--- config.mk ---
export PLATFORM = ihp-sg13g2
export DESIGN_NAME = sprite_pixel_ctrl_flat
export DESIGN_NICKNAME = d
export VERILOG_FILES = /design/src/rtl/sprite_pixel_ctrl_if.sv /design/src/rtl/sprite_pixel_ctrl.sv /design/src/flat_wrapper.sv
export SDC_FILE = /design/constraint.sdc
export NUM_CORES = 1
export LEC_CHECK = 0
export ABC_AREA = 1
export BUFFER_PORTS_ARGS = -buffer_cell sg13g2_buf_2
export CAP_MARGIN = 20
export CORE_MARGIN = 20
export CORE_UTILIZATION = 35
export DETAILED_ROUTE_END_ITERATION = 8
export GPL_ROUTABILITY_DRIVEN = 0
export PLACE_DENSITY = 0.54
export SLEW_MARGIN = 0
export SYNTH_ARGS = -nofsm -noshare
export SYNTH_HDL_FRONTEND = slang
export SYNTH_SLANG_ARGS = --single-unit
--- constraint.sdc ---
create_clock -name clk -period 2.05 [get_ports clk]
set_input_delay 0.3075 -clock clk [delete_from_list [all_inputs] [get_ports clk]]
set_output_delay 0.3075 -clock clk [all_outputs]
set_load 0.05 [all_outputs]
--- src/rtl/sprite_pixel_ctrl_if.sv ---
// Sprite pixel controller bus.
// Groups the pixel stream, the position-update port, the sprite ROM port and
// the palette-index output of sprite_pixel_ctrl.
//   master : VGA timing / CPU / ROM side (drives pixels, updates, rom_data)
//   slave  : sprite_pixel_ctrl (drives ROM request, colour index, status)
interface sprite_pixel_ctrl_if #(
    parameter int ROM_AW = 12
);
    logic [9:0]        pix_x;
    logic [9:0]        pix_y;
    logic              pix_valid;
    logic              frame_start;
    logic [9:0]        pos_x_in;
    logic [9:0]        pos_y_in;
    logic              flip_in;
    logic              pos_wr;
    logic              pos_pending;
    logic              rom_en;
    logic [ROM_AW-1:0] rom_addr;
    logic [2:0]        rom_data;
    logic [2:0]        color_idx;
    logic              color_valid;
    logic              hit;

    modport master (
        output pix_x, pix_y, pix_valid, frame_start,
        output pos_x_in, pos_y_in, flip_in, pos_wr,
        output rom_data,
        input  pos_pending, rom_en, rom_addr, color_idx, color_valid, hit
    );

    modport slave (
        input  pix_x, pix_y, pix_valid, frame_start,
        input  pos_x_in, pos_y_in, flip_in, pos_wr,
        input  rom_data,
        output pos_pending, rom_en, rom_addr, color_idx, color_valid, hit
    );
endinterface

--- src/rtl/sprite_pixel_ctrl.sv ---
// Sprite pixel controller: window test, ROM addressing, transparency and a
// two-cycle aligned palette index for one animated, movable sprite. Also holds
// the double-buffered position/flip registers and the animation counter.
//   clk   : pixel clock
//   rst_n : asynchronous active-low reset
//   bus   : sprite_pixel_ctrl_if.slave (pixel in, position update, ROM port,
//           color_idx/color_valid/hit out, pos_pending status)
//
// Update FSM
//   state   | meaning
//   IDLE    | shadow registers match committed position, nothing to commit
//   PENDING | shadow holds an update waiting for the next frame_start
module sprite_pixel_ctrl #(
    parameter int SPR_W       = 32,
    parameter int SPR_H       = 32,
    parameter int ANIM_FRAMES = 4,
    parameter int ANIM_DIV    = 8,
    parameter int ROM_AW      = 12
) (
    input  logic                clk,
    input  logic                rst_n,
    sprite_pixel_ctrl_if.slave  bus
);
    localparam int XW  = (SPR_W > 1) ? $clog2(SPR_W) : 1;
    localparam int YW  = (SPR_H > 1) ? $clog2(SPR_H) : 1;
    localparam int AFW = (ANIM_FRAMES > 1) ? $clog2(ANIM_FRAMES) : 1;
    localparam int DVW = (ANIM_DIV > 1) ? $clog2(ANIM_DIV) : 1;

    typedef enum logic {IDLE, PENDING} state_t;

    state_t            state_q, state_d;
    logic              commit;
    logic [9:0]        sh_x_q, sh_y_q, pos_x_q, pos_y_q;
    logic              sh_flip_q, flip_q;
    logic [AFW-1:0]    anim_q;
    logic [DVW-1:0]    div_q;

    logic signed [10:0] dx, dy;
    logic              in_win;
    logic [XW-1:0]     col;
    logic [ROM_AW-1:0] addr_d;

    logic              rom_en_q, vld1_q, win2_q, vld2_q;
    logic [ROM_AW-1:0] rom_addr_q;
    logic              opaque;

    // ---------------- update FSM ----------------
    always_ff @(posedge clk or negedge rst_n) begin
        if (!rst_n) state_q <= IDLE;
        else        state_q <= state_d;
    end

    // A write in the same cycle as a commit keeps us PENDING: the old shadow
    // commits while the new value lands in the shadow.
    always_comb begin
        state_d = state_q;
        commit  = 1'b0;
        case (state_q)
            IDLE: begin
                if (bus.pos_wr) state_d = PENDING;
            end
            PENDING: begin
                if (bus.frame_start) begin
                    commit = 1'b1;
                    if (!bus.pos_wr) state_d = IDLE;
                end
            end
            default: state_d = IDLE;
        endcase
    end

    always_ff @(posedge clk or negedge rst_n) begin
        if (!rst_n) begin
            sh_x_q    <= '0;
            sh_y_q    <= '0;
            sh_flip_q <= 1'b0;
            pos_x_q   <= '0;
            pos_y_q   <= '0;
            flip_q    <= 1'b0;
        end else begin
            if (bus.pos_wr) begin
                sh_x_q    <= bus.pos_x_in;
                sh_y_q    <= bus.pos_y_in;
                sh_flip_q <= bus.flip_in;
            end
            if (commit) begin
                pos_x_q <= sh_x_q;
                pos_y_q <= sh_y_q;
                flip_q  <= sh_flip_q;
            end
        end
    end

    // ---------------- animation counter ----------------
    always_ff @(posedge clk or negedge rst_n) begin
        if (!rst_n) begin
            div_q  <= '0;
            anim_q <= '0;
        end else if (bus.frame_start) begin
            if (div_q == DVW'(ANIM_DIV - 1)) begin
                div_q  <= '0;
                anim_q <= (anim_q == AFW'(ANIM_FRAMES - 1)) ? '0 : anim_q + AFW'(1);
            end else begin
                div_q <= div_q + DVW'(1);
            end
        end
    end

    // ---------------- stage 0: window test and address ----------------
    // Zero-extended 11-bit differences: negative means left of / above the
    // sprite, so a sprite hanging off the right edge never wraps to column 0.
    assign dx = $signed({1'b0, bus.pix_x}) - $signed({1'b0, pos_x_q});
    assign dy = $signed({1'b0, bus.pix_y}) - $signed({1'b0, pos_y_q});

    assign in_win = bus.pix_valid
                 && !dx[10] && ({1'b0, dx[9:0]} < 11'(SPR_W))
                 && !dy[10] && ({1'b0, dy[9:0]} < 11'(SPR_H));

    assign col = flip_q ? (XW'(SPR_W - 1) - dx[XW-1:0]) : dx[XW-1:0];

    assign addr_d = ROM_AW'(anim_q) * ROM_AW'(SPR_W * SPR_H)
                  + ROM_AW'(dy[YW-1:0]) * ROM_AW'(SPR_W)
                  + ROM_AW'(col);

    always_ff @(posedge clk or negedge rst_n) begin
        if (!rst_n) begin
            rom_en_q   <= 1'b0;
            rom_addr_q <= '0;
            vld1_q     <= 1'b0;
            win2_q     <= 1'b0;
            vld2_q     <= 1'b0;
        end else begin
            rom_en_q   <= in_win;
            rom_addr_q <= in_win ? addr_d : '0;
            vld1_q     <= bus.pix_valid;
            win2_q     <= rom_en_q;
            vld2_q     <= vld1_q;
        end
    end

    // ---------------- stage 2: transparency ----------------
    // rom_data arrives in the same cycle as win2_q; output is combinational
    // from it so total latency stays at two cycles. Indices 0 and 7 are clear.
    assign opaque = win2_q && (bus.rom_data != 3'd0) && (bus.rom_data != 3'd7);

    assign bus.rom_en      = rom_en_q;
    assign bus.rom_addr    = rom_addr_q;
    assign bus.color_idx   = opaque ? bus.rom_data : 3'd0;
    assign bus.hit         = opaque;
    assign bus.color_valid = vld2_q;
    assign bus.pos_pending = (state_q == PENDING);
endmodule

--- src/flat_wrapper.sv ---
// flat-port wrapper written by rule: the top's interface ports become plain ports
module sprite_pixel_ctrl_flat 
#(
    parameter int SPR_W       = 32,
    parameter int SPR_H       = 32,
    parameter int ANIM_FRAMES = 4,
    parameter int ANIM_DIV    = 8,
    parameter int ROM_AW      = 12
)
  (clk, rst_n, bus_pix_x, bus_pix_y, bus_pix_valid, bus_frame_start, bus_pos_x_in, bus_pos_y_in, bus_flip_in, bus_pos_wr, bus_rom_data, bus_pos_pending, bus_rom_en, bus_rom_addr, bus_color_idx, bus_color_valid, bus_hit);
  sprite_pixel_ctrl_if #(.ROM_AW(ROM_AW)) bus_i ();
  input  logic clk;
  input  logic rst_n;
  input wire logic [$bits(bus_i.pix_x)-1:0] bus_pix_x;
  input wire logic [$bits(bus_i.pix_y)-1:0] bus_pix_y;
  input wire logic [$bits(bus_i.pix_valid)-1:0] bus_pix_valid;
  input wire logic [$bits(bus_i.frame_start)-1:0] bus_frame_start;
  input wire logic [$bits(bus_i.pos_x_in)-1:0] bus_pos_x_in;
  input wire logic [$bits(bus_i.pos_y_in)-1:0] bus_pos_y_in;
  input wire logic [$bits(bus_i.flip_in)-1:0] bus_flip_in;
  input wire logic [$bits(bus_i.pos_wr)-1:0] bus_pos_wr;
  input wire logic [$bits(bus_i.rom_data)-1:0] bus_rom_data;
  output wire logic [$bits(bus_i.pos_pending)-1:0] bus_pos_pending;
  output wire logic [$bits(bus_i.rom_en)-1:0] bus_rom_en;
  output wire logic [$bits(bus_i.rom_addr)-1:0] bus_rom_addr;
  output wire logic [$bits(bus_i.color_idx)-1:0] bus_color_idx;
  output wire logic [$bits(bus_i.color_valid)-1:0] bus_color_valid;
  output wire logic [$bits(bus_i.hit)-1:0] bus_hit;
  assign bus_i.pix_x = bus_pix_x;
  assign bus_i.pix_y = bus_pix_y;
  assign bus_i.pix_valid = bus_pix_valid;
  assign bus_i.frame_start = bus_frame_start;
  assign bus_i.pos_x_in = bus_pos_x_in;
  assign bus_i.pos_y_in = bus_pos_y_in;
  assign bus_i.flip_in = bus_flip_in;
  assign bus_i.pos_wr = bus_pos_wr;
  assign bus_i.rom_data = bus_rom_data;
  assign bus_pos_pending = bus_i.pos_pending;
  assign bus_rom_en = bus_i.rom_en;
  assign bus_rom_addr = bus_i.rom_addr;
  assign bus_color_idx = bus_i.color_idx;
  assign bus_color_valid = bus_i.color_valid;
  assign bus_hit = bus_i.hit;
  sprite_pixel_ctrl #(.SPR_W(SPR_W), .SPR_H(SPR_H), .ANIM_FRAMES(ANIM_FRAMES), .ANIM_DIV(ANIM_DIV), .ROM_AW(ROM_AW)) u_core (.clk(clk), .rst_n(rst_n), .bus(bus_i));
endmodule
==> results.ini, run 1 <==
[placement]
hpwl_mm=8.16
pre_cts_ws_ns=0.225
port_buffers=67
place_area_um2=6570
place_inst=455

[job]
maxCapViolCount=0

[setup_path]
worst-setup-path-type=flop to flop
path_depth=20
cp_slowest_cell=dfrbpq_1
arrival_ns=1.86
critical_path_buf_inv_count=2
critical_path.max_fanout=8
cp_common_cell=nand2_1
worstPathRequired_ns=2.24
reg2reg_depth=20
start_kind=flop
worstSetupEndpointType=flop
path_delay_family=simple AND/OR/NAND/NOR gates
max_stage_delay_ns=0.22
path_cells=inv_4 -> nor2_2 -> o21ai_1 -> nand2_1 -> nand2_2 -> nand2_2 -> nand2_2 -> nand2_2 -> nand2_2 -> nand2_2 -> nand2_1 -> nand2b_2 -> nand2_1 -> nand2_1 -> nand2_1 -> nand2_1 -> nor2_1 -> nand2_1 -> buf_1 -> nor3_1

[timing]
setup_tns_ns=0
fmax_mhz=599
final.min_clock_period_ns=1.67
finalSetupViolCount=0
drv_slew=0
max-slew-margin-rel=0.904
whs_ns=0.0736
clock_skew_ns=0.00445
drv_fanout=1
finalHoldViolations=0
fin_crit_sh=0.815
rsz0062_at_grt=false
worst_pin_slew_ns=0.240
setup_ws_ns=0.380

[pwr]
pwr-share-seq=0.581
switchingPower_mw=0.654
p_comb_frac=0.141
ir_drop_uv=4160
p_int_mw=2.66
power_density_nw_per_um2=476
clkPwrFrac=0.278
netSwitchingFraction=0.197
leakagePower_nw=599
total_power_mw=3.31

[layout]
n_fill_cell=1043
fin_area_um2=6960
area_growth_pct=18.8
drive_gt1_frac=0.246
layout_common_cells=84 x nand2_1, 67 x buf_2, 64 x dfrbpq_1, 46 x inv_1, 45 x o21ai_1
final_util=0.432
finalNonFillerCells=472
final_common_cell=nand2_1
fin_nets=523
antennaDiodeCount=0

[hold_path]
holdPathStages=1
hp-class=input pin to flop

[drt]
wl_metal2_mm=5.07
antenna_left=0
num_vias=2404
wl_metal4_um=76
via_per_inst=5.09
dr_wl_metal3_mm=4.74
first_iter_violations=47
dr.pass1.iters=4
drc=0
finalWirelength_mm=9.89
wl_per_cell_um=20.9

[clocking]
cts_resized=0
htree_levels=4
clock-sinks=64
cts_tree=built
cts_hold_buf=0
clk_latency_ns=0.33
clk_path_buf_depth=2
post-cts-setup-buffer-count=0
path_clk_slew_ns=0.03
cts_inserted_buffers=17
cts-root-buf=buf_4

[global_routing]
grt_pass1_wl_mm=15.6
antenna_found_initial=0
gr-total-overflow=0
grt_usage=0.0491
grt_max_degree=17
grt_pass1_vias=2710

[outcome]
violations=fanout limit
status=finished with violations

[synth]
syn-num-nets=421
ys_seq_elements=64
syn-cell-area_um2=5860
yosysWarnings=1
syn_inst=372
ys_types=23
synth-seq-area-share=0.535
syn_area_per_cell_um2=15.7

[die]
tap_cells=0
die-area_um2=28700
die_width_um=169
core_area_um2=16100
initial_core_util=0.364
io_pins=68
die-height_um=169
row_count=33

[layer usage]
layer,vias up,share of wire,track usage
Metal1,1412,-,-
Metal2,974,0.51,0.115
Metal3,18,0.48,0.0846
Metal4,0,0.0077,0
Metal5,-,0,0
[Yosys cell counts, drive strengths merged]
cell / n / area share
nand2: 98 / 0.13
dfrbpq: 64 / 0.54
inv: 50 / 0.048
o21ai: 45 / 0.070
xnor2: 28 / 0.069
nand2b: 16 / 0.026
nor2: 14 / 0.020
nand3: 13 / 0.020
nor3: 13 / 0.031
buf: 11 / 0.016
a21oi: 7 / 0.011
nor2b: 6 / 0.0093
a22oi: 3 / 0.0056
xor2: 2 / 0.0050
a21o: 1 / 0.0022
and2: 1 / 0.0015
[worst reg2reg max path, stage delays in order (launching register included)]
cell	delay, ns
dfrbpq_1	0.22
inv_4	0.03
nor2_2	0.04
o21ai_1	0.13
nand2_1	0.09
nand2_2	0.05
nand2_2	0.05
nand2_2	0.05
nand2_2	0.06
nand2_2	0.05
nand2_2	0.06
nand2_1	0.05
nand2b_2	0.06
nand2_1	0.05
nand2_1	0.05
nand2_1	0.04
nand2_1	0.05
nor2_1	0.06
nand2_1	0.08
buf_1	0.18
nor3_1	0.11
[flip-flops by register name, summed over array words and instances (netlist names)]
name / count
u_core.bus.color_valid: 1
u_core.anim_q: 2
u_core.vld1_q: 1
u_core.bus.rom_addr: 12
u_core.sh_flip_q: 1
u_core.flip_q: 1
u_core.pos_x_q: 10
u_core.bus.pos_pending: 1
u_core.bus.rom_en: 1
u_core.pos_y_q: 10
u_core.win2_q: 1
u_core.div_q: 3
u_core.sh_x_q: 10
u_core.sh_y_q: 10
[final timing paths]
check,start,to,slack [ns]
max,u_core.pos_x_q[0],u_core.bus.rom_addr[11],0.38
min,bus_pix_valid,u_core.vld1_q,0.07
max reg2reg,u_core.pos_x_q[0],u_core.bus.rom_addr[11],0.38
min reg2reg,u_core.vld1_q,u_core.bus.color_valid,0.19
max in group asynchronous,rst_n,u_core.anim_q[0],1.30
min in group asynchronous,rst_n,u_core.bus.rom_addr[9],0.21
[logic make-up (layout without fill, tap and decap cells)]
logic type | Yosys count | count (layout) | synth area share
compound gates | 56 | 56 | 0.0882
xor+xnor | 30 | 30 | 0.0743
simple gates | 161 | 161 | 0.238
flops | 64 | 64 | 0.535
buf+inv | 61 | 161 | 0.0644
[cell type report]
cell class | instances | area [µm²] | area share
Sequential cell | 64 | 3140 | 0.450
Multi-Input combinational cell | 247 | 2350 | 0.337
Timing Repair Buffer | 94 | 804 | 0.115
Clock buffer | 17 | 392 | 0.0563
Inverter | 50 | 283 | 0.0407
[power by group through the flow]
stage	clock [mW]	sequential, mW	combinational [mW]
finish	0.921	1.93	0.467
detailed placement	0	1.94	0.475
CTS	0.949	1.93	0.477
global placement	0	1.94	0.466
global route	0.999	1.94	0.534
floorplan	0	1.93	0.352
Note: power is estimated with default switching activity, not from simulation.
==> run 2: changes to the inputs <==
--- a/config.mk
+++ b/config.mk
@@ -5,7 +5,7 @@
 export SDC_FILE = /design/constraint.sdc
 export NUM_CORES = 1
 export LEC_CHECK = 0
-export ABC_AREA = 1
+export ABC_AREA = 0
 export BUFFER_PORTS_ARGS = -buffer_cell sg13g2_buf_2
 export CAP_MARGIN = 20
 export CORE_MARGIN = 20
==> constraint.sdc (replaced) <==
create_clock -name clk -period 1.7 [get_ports clk]
set_input_delay 0.255 -clock clk [delete_from_list [all_inputs] [get_ports clk]]
set_output_delay 0.255 -clock clk [all_outputs]
set_load 0.05 [all_outputs]
==> results.ini, run 2 <==
[layout]
antennaDiodeCount=0  ; unchanged
drive_gt1_frac=0.274  ; +0.0278
final_common_cell=buf_2
layout_common_cells=76 x buf_2, 62 x dfrbpq_1, 46 x mux2_1, 27 x buf_1, 24 x xnor2_1
fin_nets=497  ; -5.0%
finalNonFillerCells=446  ; -5.5%
area_growth_pct=22.1
largest_reg_flops=12  ; unchanged

[setup_path]
path_cells=nand2b_2 -> a221oi_1 -> buf_1 -> nor4_1 -> nor4_2 -> buf_1 -> o21ai_1 -> a221oi_1 -> nand3_1 -> buf_4 -> buf_4 -> nor4_2
r2r_slack_ns=0.04  ; -0.34 ns
max_stage_delay_ns=0.19  ; -0.03 ns
rr_startpoint=u_core.pos_x_q[0]
r2r_end=u_core.bus.rom_addr[2]
start_kind=flop
reg2reg_depth=12  ; -40%
cp_slowest_cell=dfrbpq_2
critical_path.max_fanout=4  ; -4
crit_start=u_core.pos_x_q[0]
worstPathRequired_ns=1.89  ; -0.35 ns
arrival_ns=1.85  ; about the same
worst-setup-path-type=flop to flop
worstSetupEndpointType=flop

[placement]
port_buffers=67  ; unchanged
pre_cts_ws_ns=-0.108  ; -0.332 ns
place_inst=421  ; -7.5%
hpwl_mm=9.56  ; +17%

[die]
die-height_um=174  ; +2.6%
io_pins=68  ; unchanged
initial_core_util=0.365  ; +0.00115
tap_cells=0  ; unchanged
die_width_um=174  ; +2.6%
row_count=34  ; +3.0%
die-area_um2=30200  ; +5.2%
core_area_um2=17100  ; +6.5%

[synth]
syn-cell-area_um2=6260  ; +6.8%
syn_area_per_cell_um2=19.1  ; +21%
synthTopCellsByArea=dfrbpq_1 50%, mux2_1 13%, xnor2_1 5.6%, nor4_2 3.8%, nand2_1 2.6%
yosys.area_share.xor_xnor=0.0673  ; -0.00706
synthFlopType=dfrbpq_1
muxShareOfSynthArea=0.133  ; +0.133
synth_compound_area_frac=0.0643  ; -0.0239
yosysWarnings=1  ; unchanged
syn-num-nets=377  ; -10%
ys_seq_elements=64  ; unchanged
yosys.area.top_type=dfrbpq_1
ys_top_cells_by_count=64 x dfrbpq_1, 46 x mux2_1, 24 x xnor2_1, 22 x nand2_1, 21 x inv_1
yosysTopAreaCellShare=0.501  ; -0.0341
synth_comb_area_leader=simple AND/OR/NAND/NOR gates
yosysMostFrequentCell=dfrbpq_1
synth-seq-area-share=0.501  ; -0.0341
synthSimpleGateAreaFrac=0.200  ; -0.0381
ys_types=33  ; +43%
syn_inst=328  ; -12%

[global_routing]
grt_max_degree=17  ; unchanged
antenna_found_initial=0  ; unchanged
grt_pass1_wl_mm=18.8  ; +20%
grt_pass1_vias=2786  ; +2.8%
grt_usage=0.0561  ; +0.00698
gr-total-overflow=0  ; unchanged

[timing]
max-slew-margin-rel=0.900  ; -0.00431
fin_crit_sh=0.977  ; +0.163
whs_ns=0.101  ; +0.0277 ns
fmax_mhz=602  ; +0.50%
finalHoldViolations=0  ; unchanged
final.min_clock_period_ns=1.66  ; -0.00838 ns
clock_skew_ns=0.00537  ; +0.000922 ns
drv_fanout=1  ; unchanged
rsz0062_at_grt=true
finalSetupViolCount=0  ; unchanged
worst_pin_slew_ns=0.251  ; +0.0108 ns
drv_slew=0  ; unchanged
setup_ws_ns=0.0384  ; -0.342 ns

[drt]
wl_per_cell_um=27.5  ; +31%
drc=0  ; unchanged
num_vias=2695  ; +12%
antenna_left=0  ; unchanged
finalWirelength_mm=12.3  ; +24%
first_iter_violations=100  ; +110%
via_per_inst=6.04  ; +19%
dr.pass1.iters=4  ; unchanged

[pwr]
leakagePower_nw=644  ; +7.6%
ir_drop_uv=4780  ; +15%
power_density_nw_per_um2=573  ; +20%

[clocking]
cts-root-buf=buf_4
clk_latency_ns=0.33  ; about the same
cts_tree=built
path_clk_slew_ns=0.03  ; about the same
clock-sinks=64  ; unchanged
cts_inserted_buffers=17  ; unchanged
htree_levels=4  ; unchanged
clk_path_buf_depth=2  ; unchanged

[outcome]
violations=fanout limit
status=finished with violations

[hold_path]
hold_path_end=u_core.div_q[0]
hp-start=bus_frame_start
holdPathStages=2  ; +1
hp-class=input pin to flop

[job]
maxCapViolCount=0  ; unchanged

## run 2: layout make-up
| class | count | area [µm²] |
|---|---|---|
| Fill cell | 1015 | 9510 |
| Sequential cell | 64 | 3140 |
| Multi-Input combinational cell | 233 | 2950 |
| Timing Repair Buffer | 111 | 1050 |
| Clock buffer | 17 | 392 |
| Inverter | 21 | 116 |
## run 2: logic make-up after synthesis
group                     Yosys count
AOI/OAI and AO/OA                  38
xor gates and xnor gates           29
buffers and inverters              31
DFF                                64
muxes                              46
and+or+nand+nor                   120
## run 2: worst max-delay path, delay by kind of cell (launching register included)
kind | cells | cell delay (ns)
AOI/OAI and AO/OA | 3 | 0.39
and+or+nand+nor | 5 | 0.50
buffers and inverters | 4 | 0.43
DFF | 1 | 0.19
## run 2: per-stage QoR
step                cell area (µm²)  total power, mW   util  setup TNS, ns
finish                         7640             4.38  0.446              0
global route                   7640             4.58  0.446         -0.657
CTS                            7520             4.37  0.438              0
detailed placement             7130             3.23  0.415          -1.15
global placement               7130             3.21  0.415         -0.465
floorplan                      6260             2.96      -              0
## run 2: power breakdown
group | switching (mW) | internal (mW)
Sequential | 0.110 | 2.28
Clock | 0.420 | 0.707
Combinational | 0.422 | 0.440
## run 2: repair_timing
item / CTS / global route
setup buffers: 0 / 7
hold buffers: 0 / 1
endpoints found under the hold margin: 0 / 1
gates resized for setup: 0 / 10
endpoints found under the setup margin: 0 / 13
## run 2: how the worst max path moves through the flow
| stage | endpoint | slack (ns) | cells past startpoint |
|---|---|---|---|
| finish | u_core.bus.rom_addr[2] | 0.04 | 12 |
| global route | u_core.bus.rom_addr[0] | -0.07 | 12 |
| CTS | u_core.bus.rom_addr[8] | 0.05 | 9 |
| detailed placement | u_core.bus.rom_addr[8] | -0.11 | 10 |
| global placement | u_core.bus.rom_addr[5] | -0.05 | 10 |
| floorplan | u_core.bus.rom_addr[3] | 0.03 | 9 |
## run 2: routing by layer
metal   routed length [µm]  track usage  vias up
Metal1                   -            -     1445
Metal3                5450       0.0914       41
Metal2                6660        0.138     1209
Metal4                 177     0.000298        0
Metal5                   0            0        -
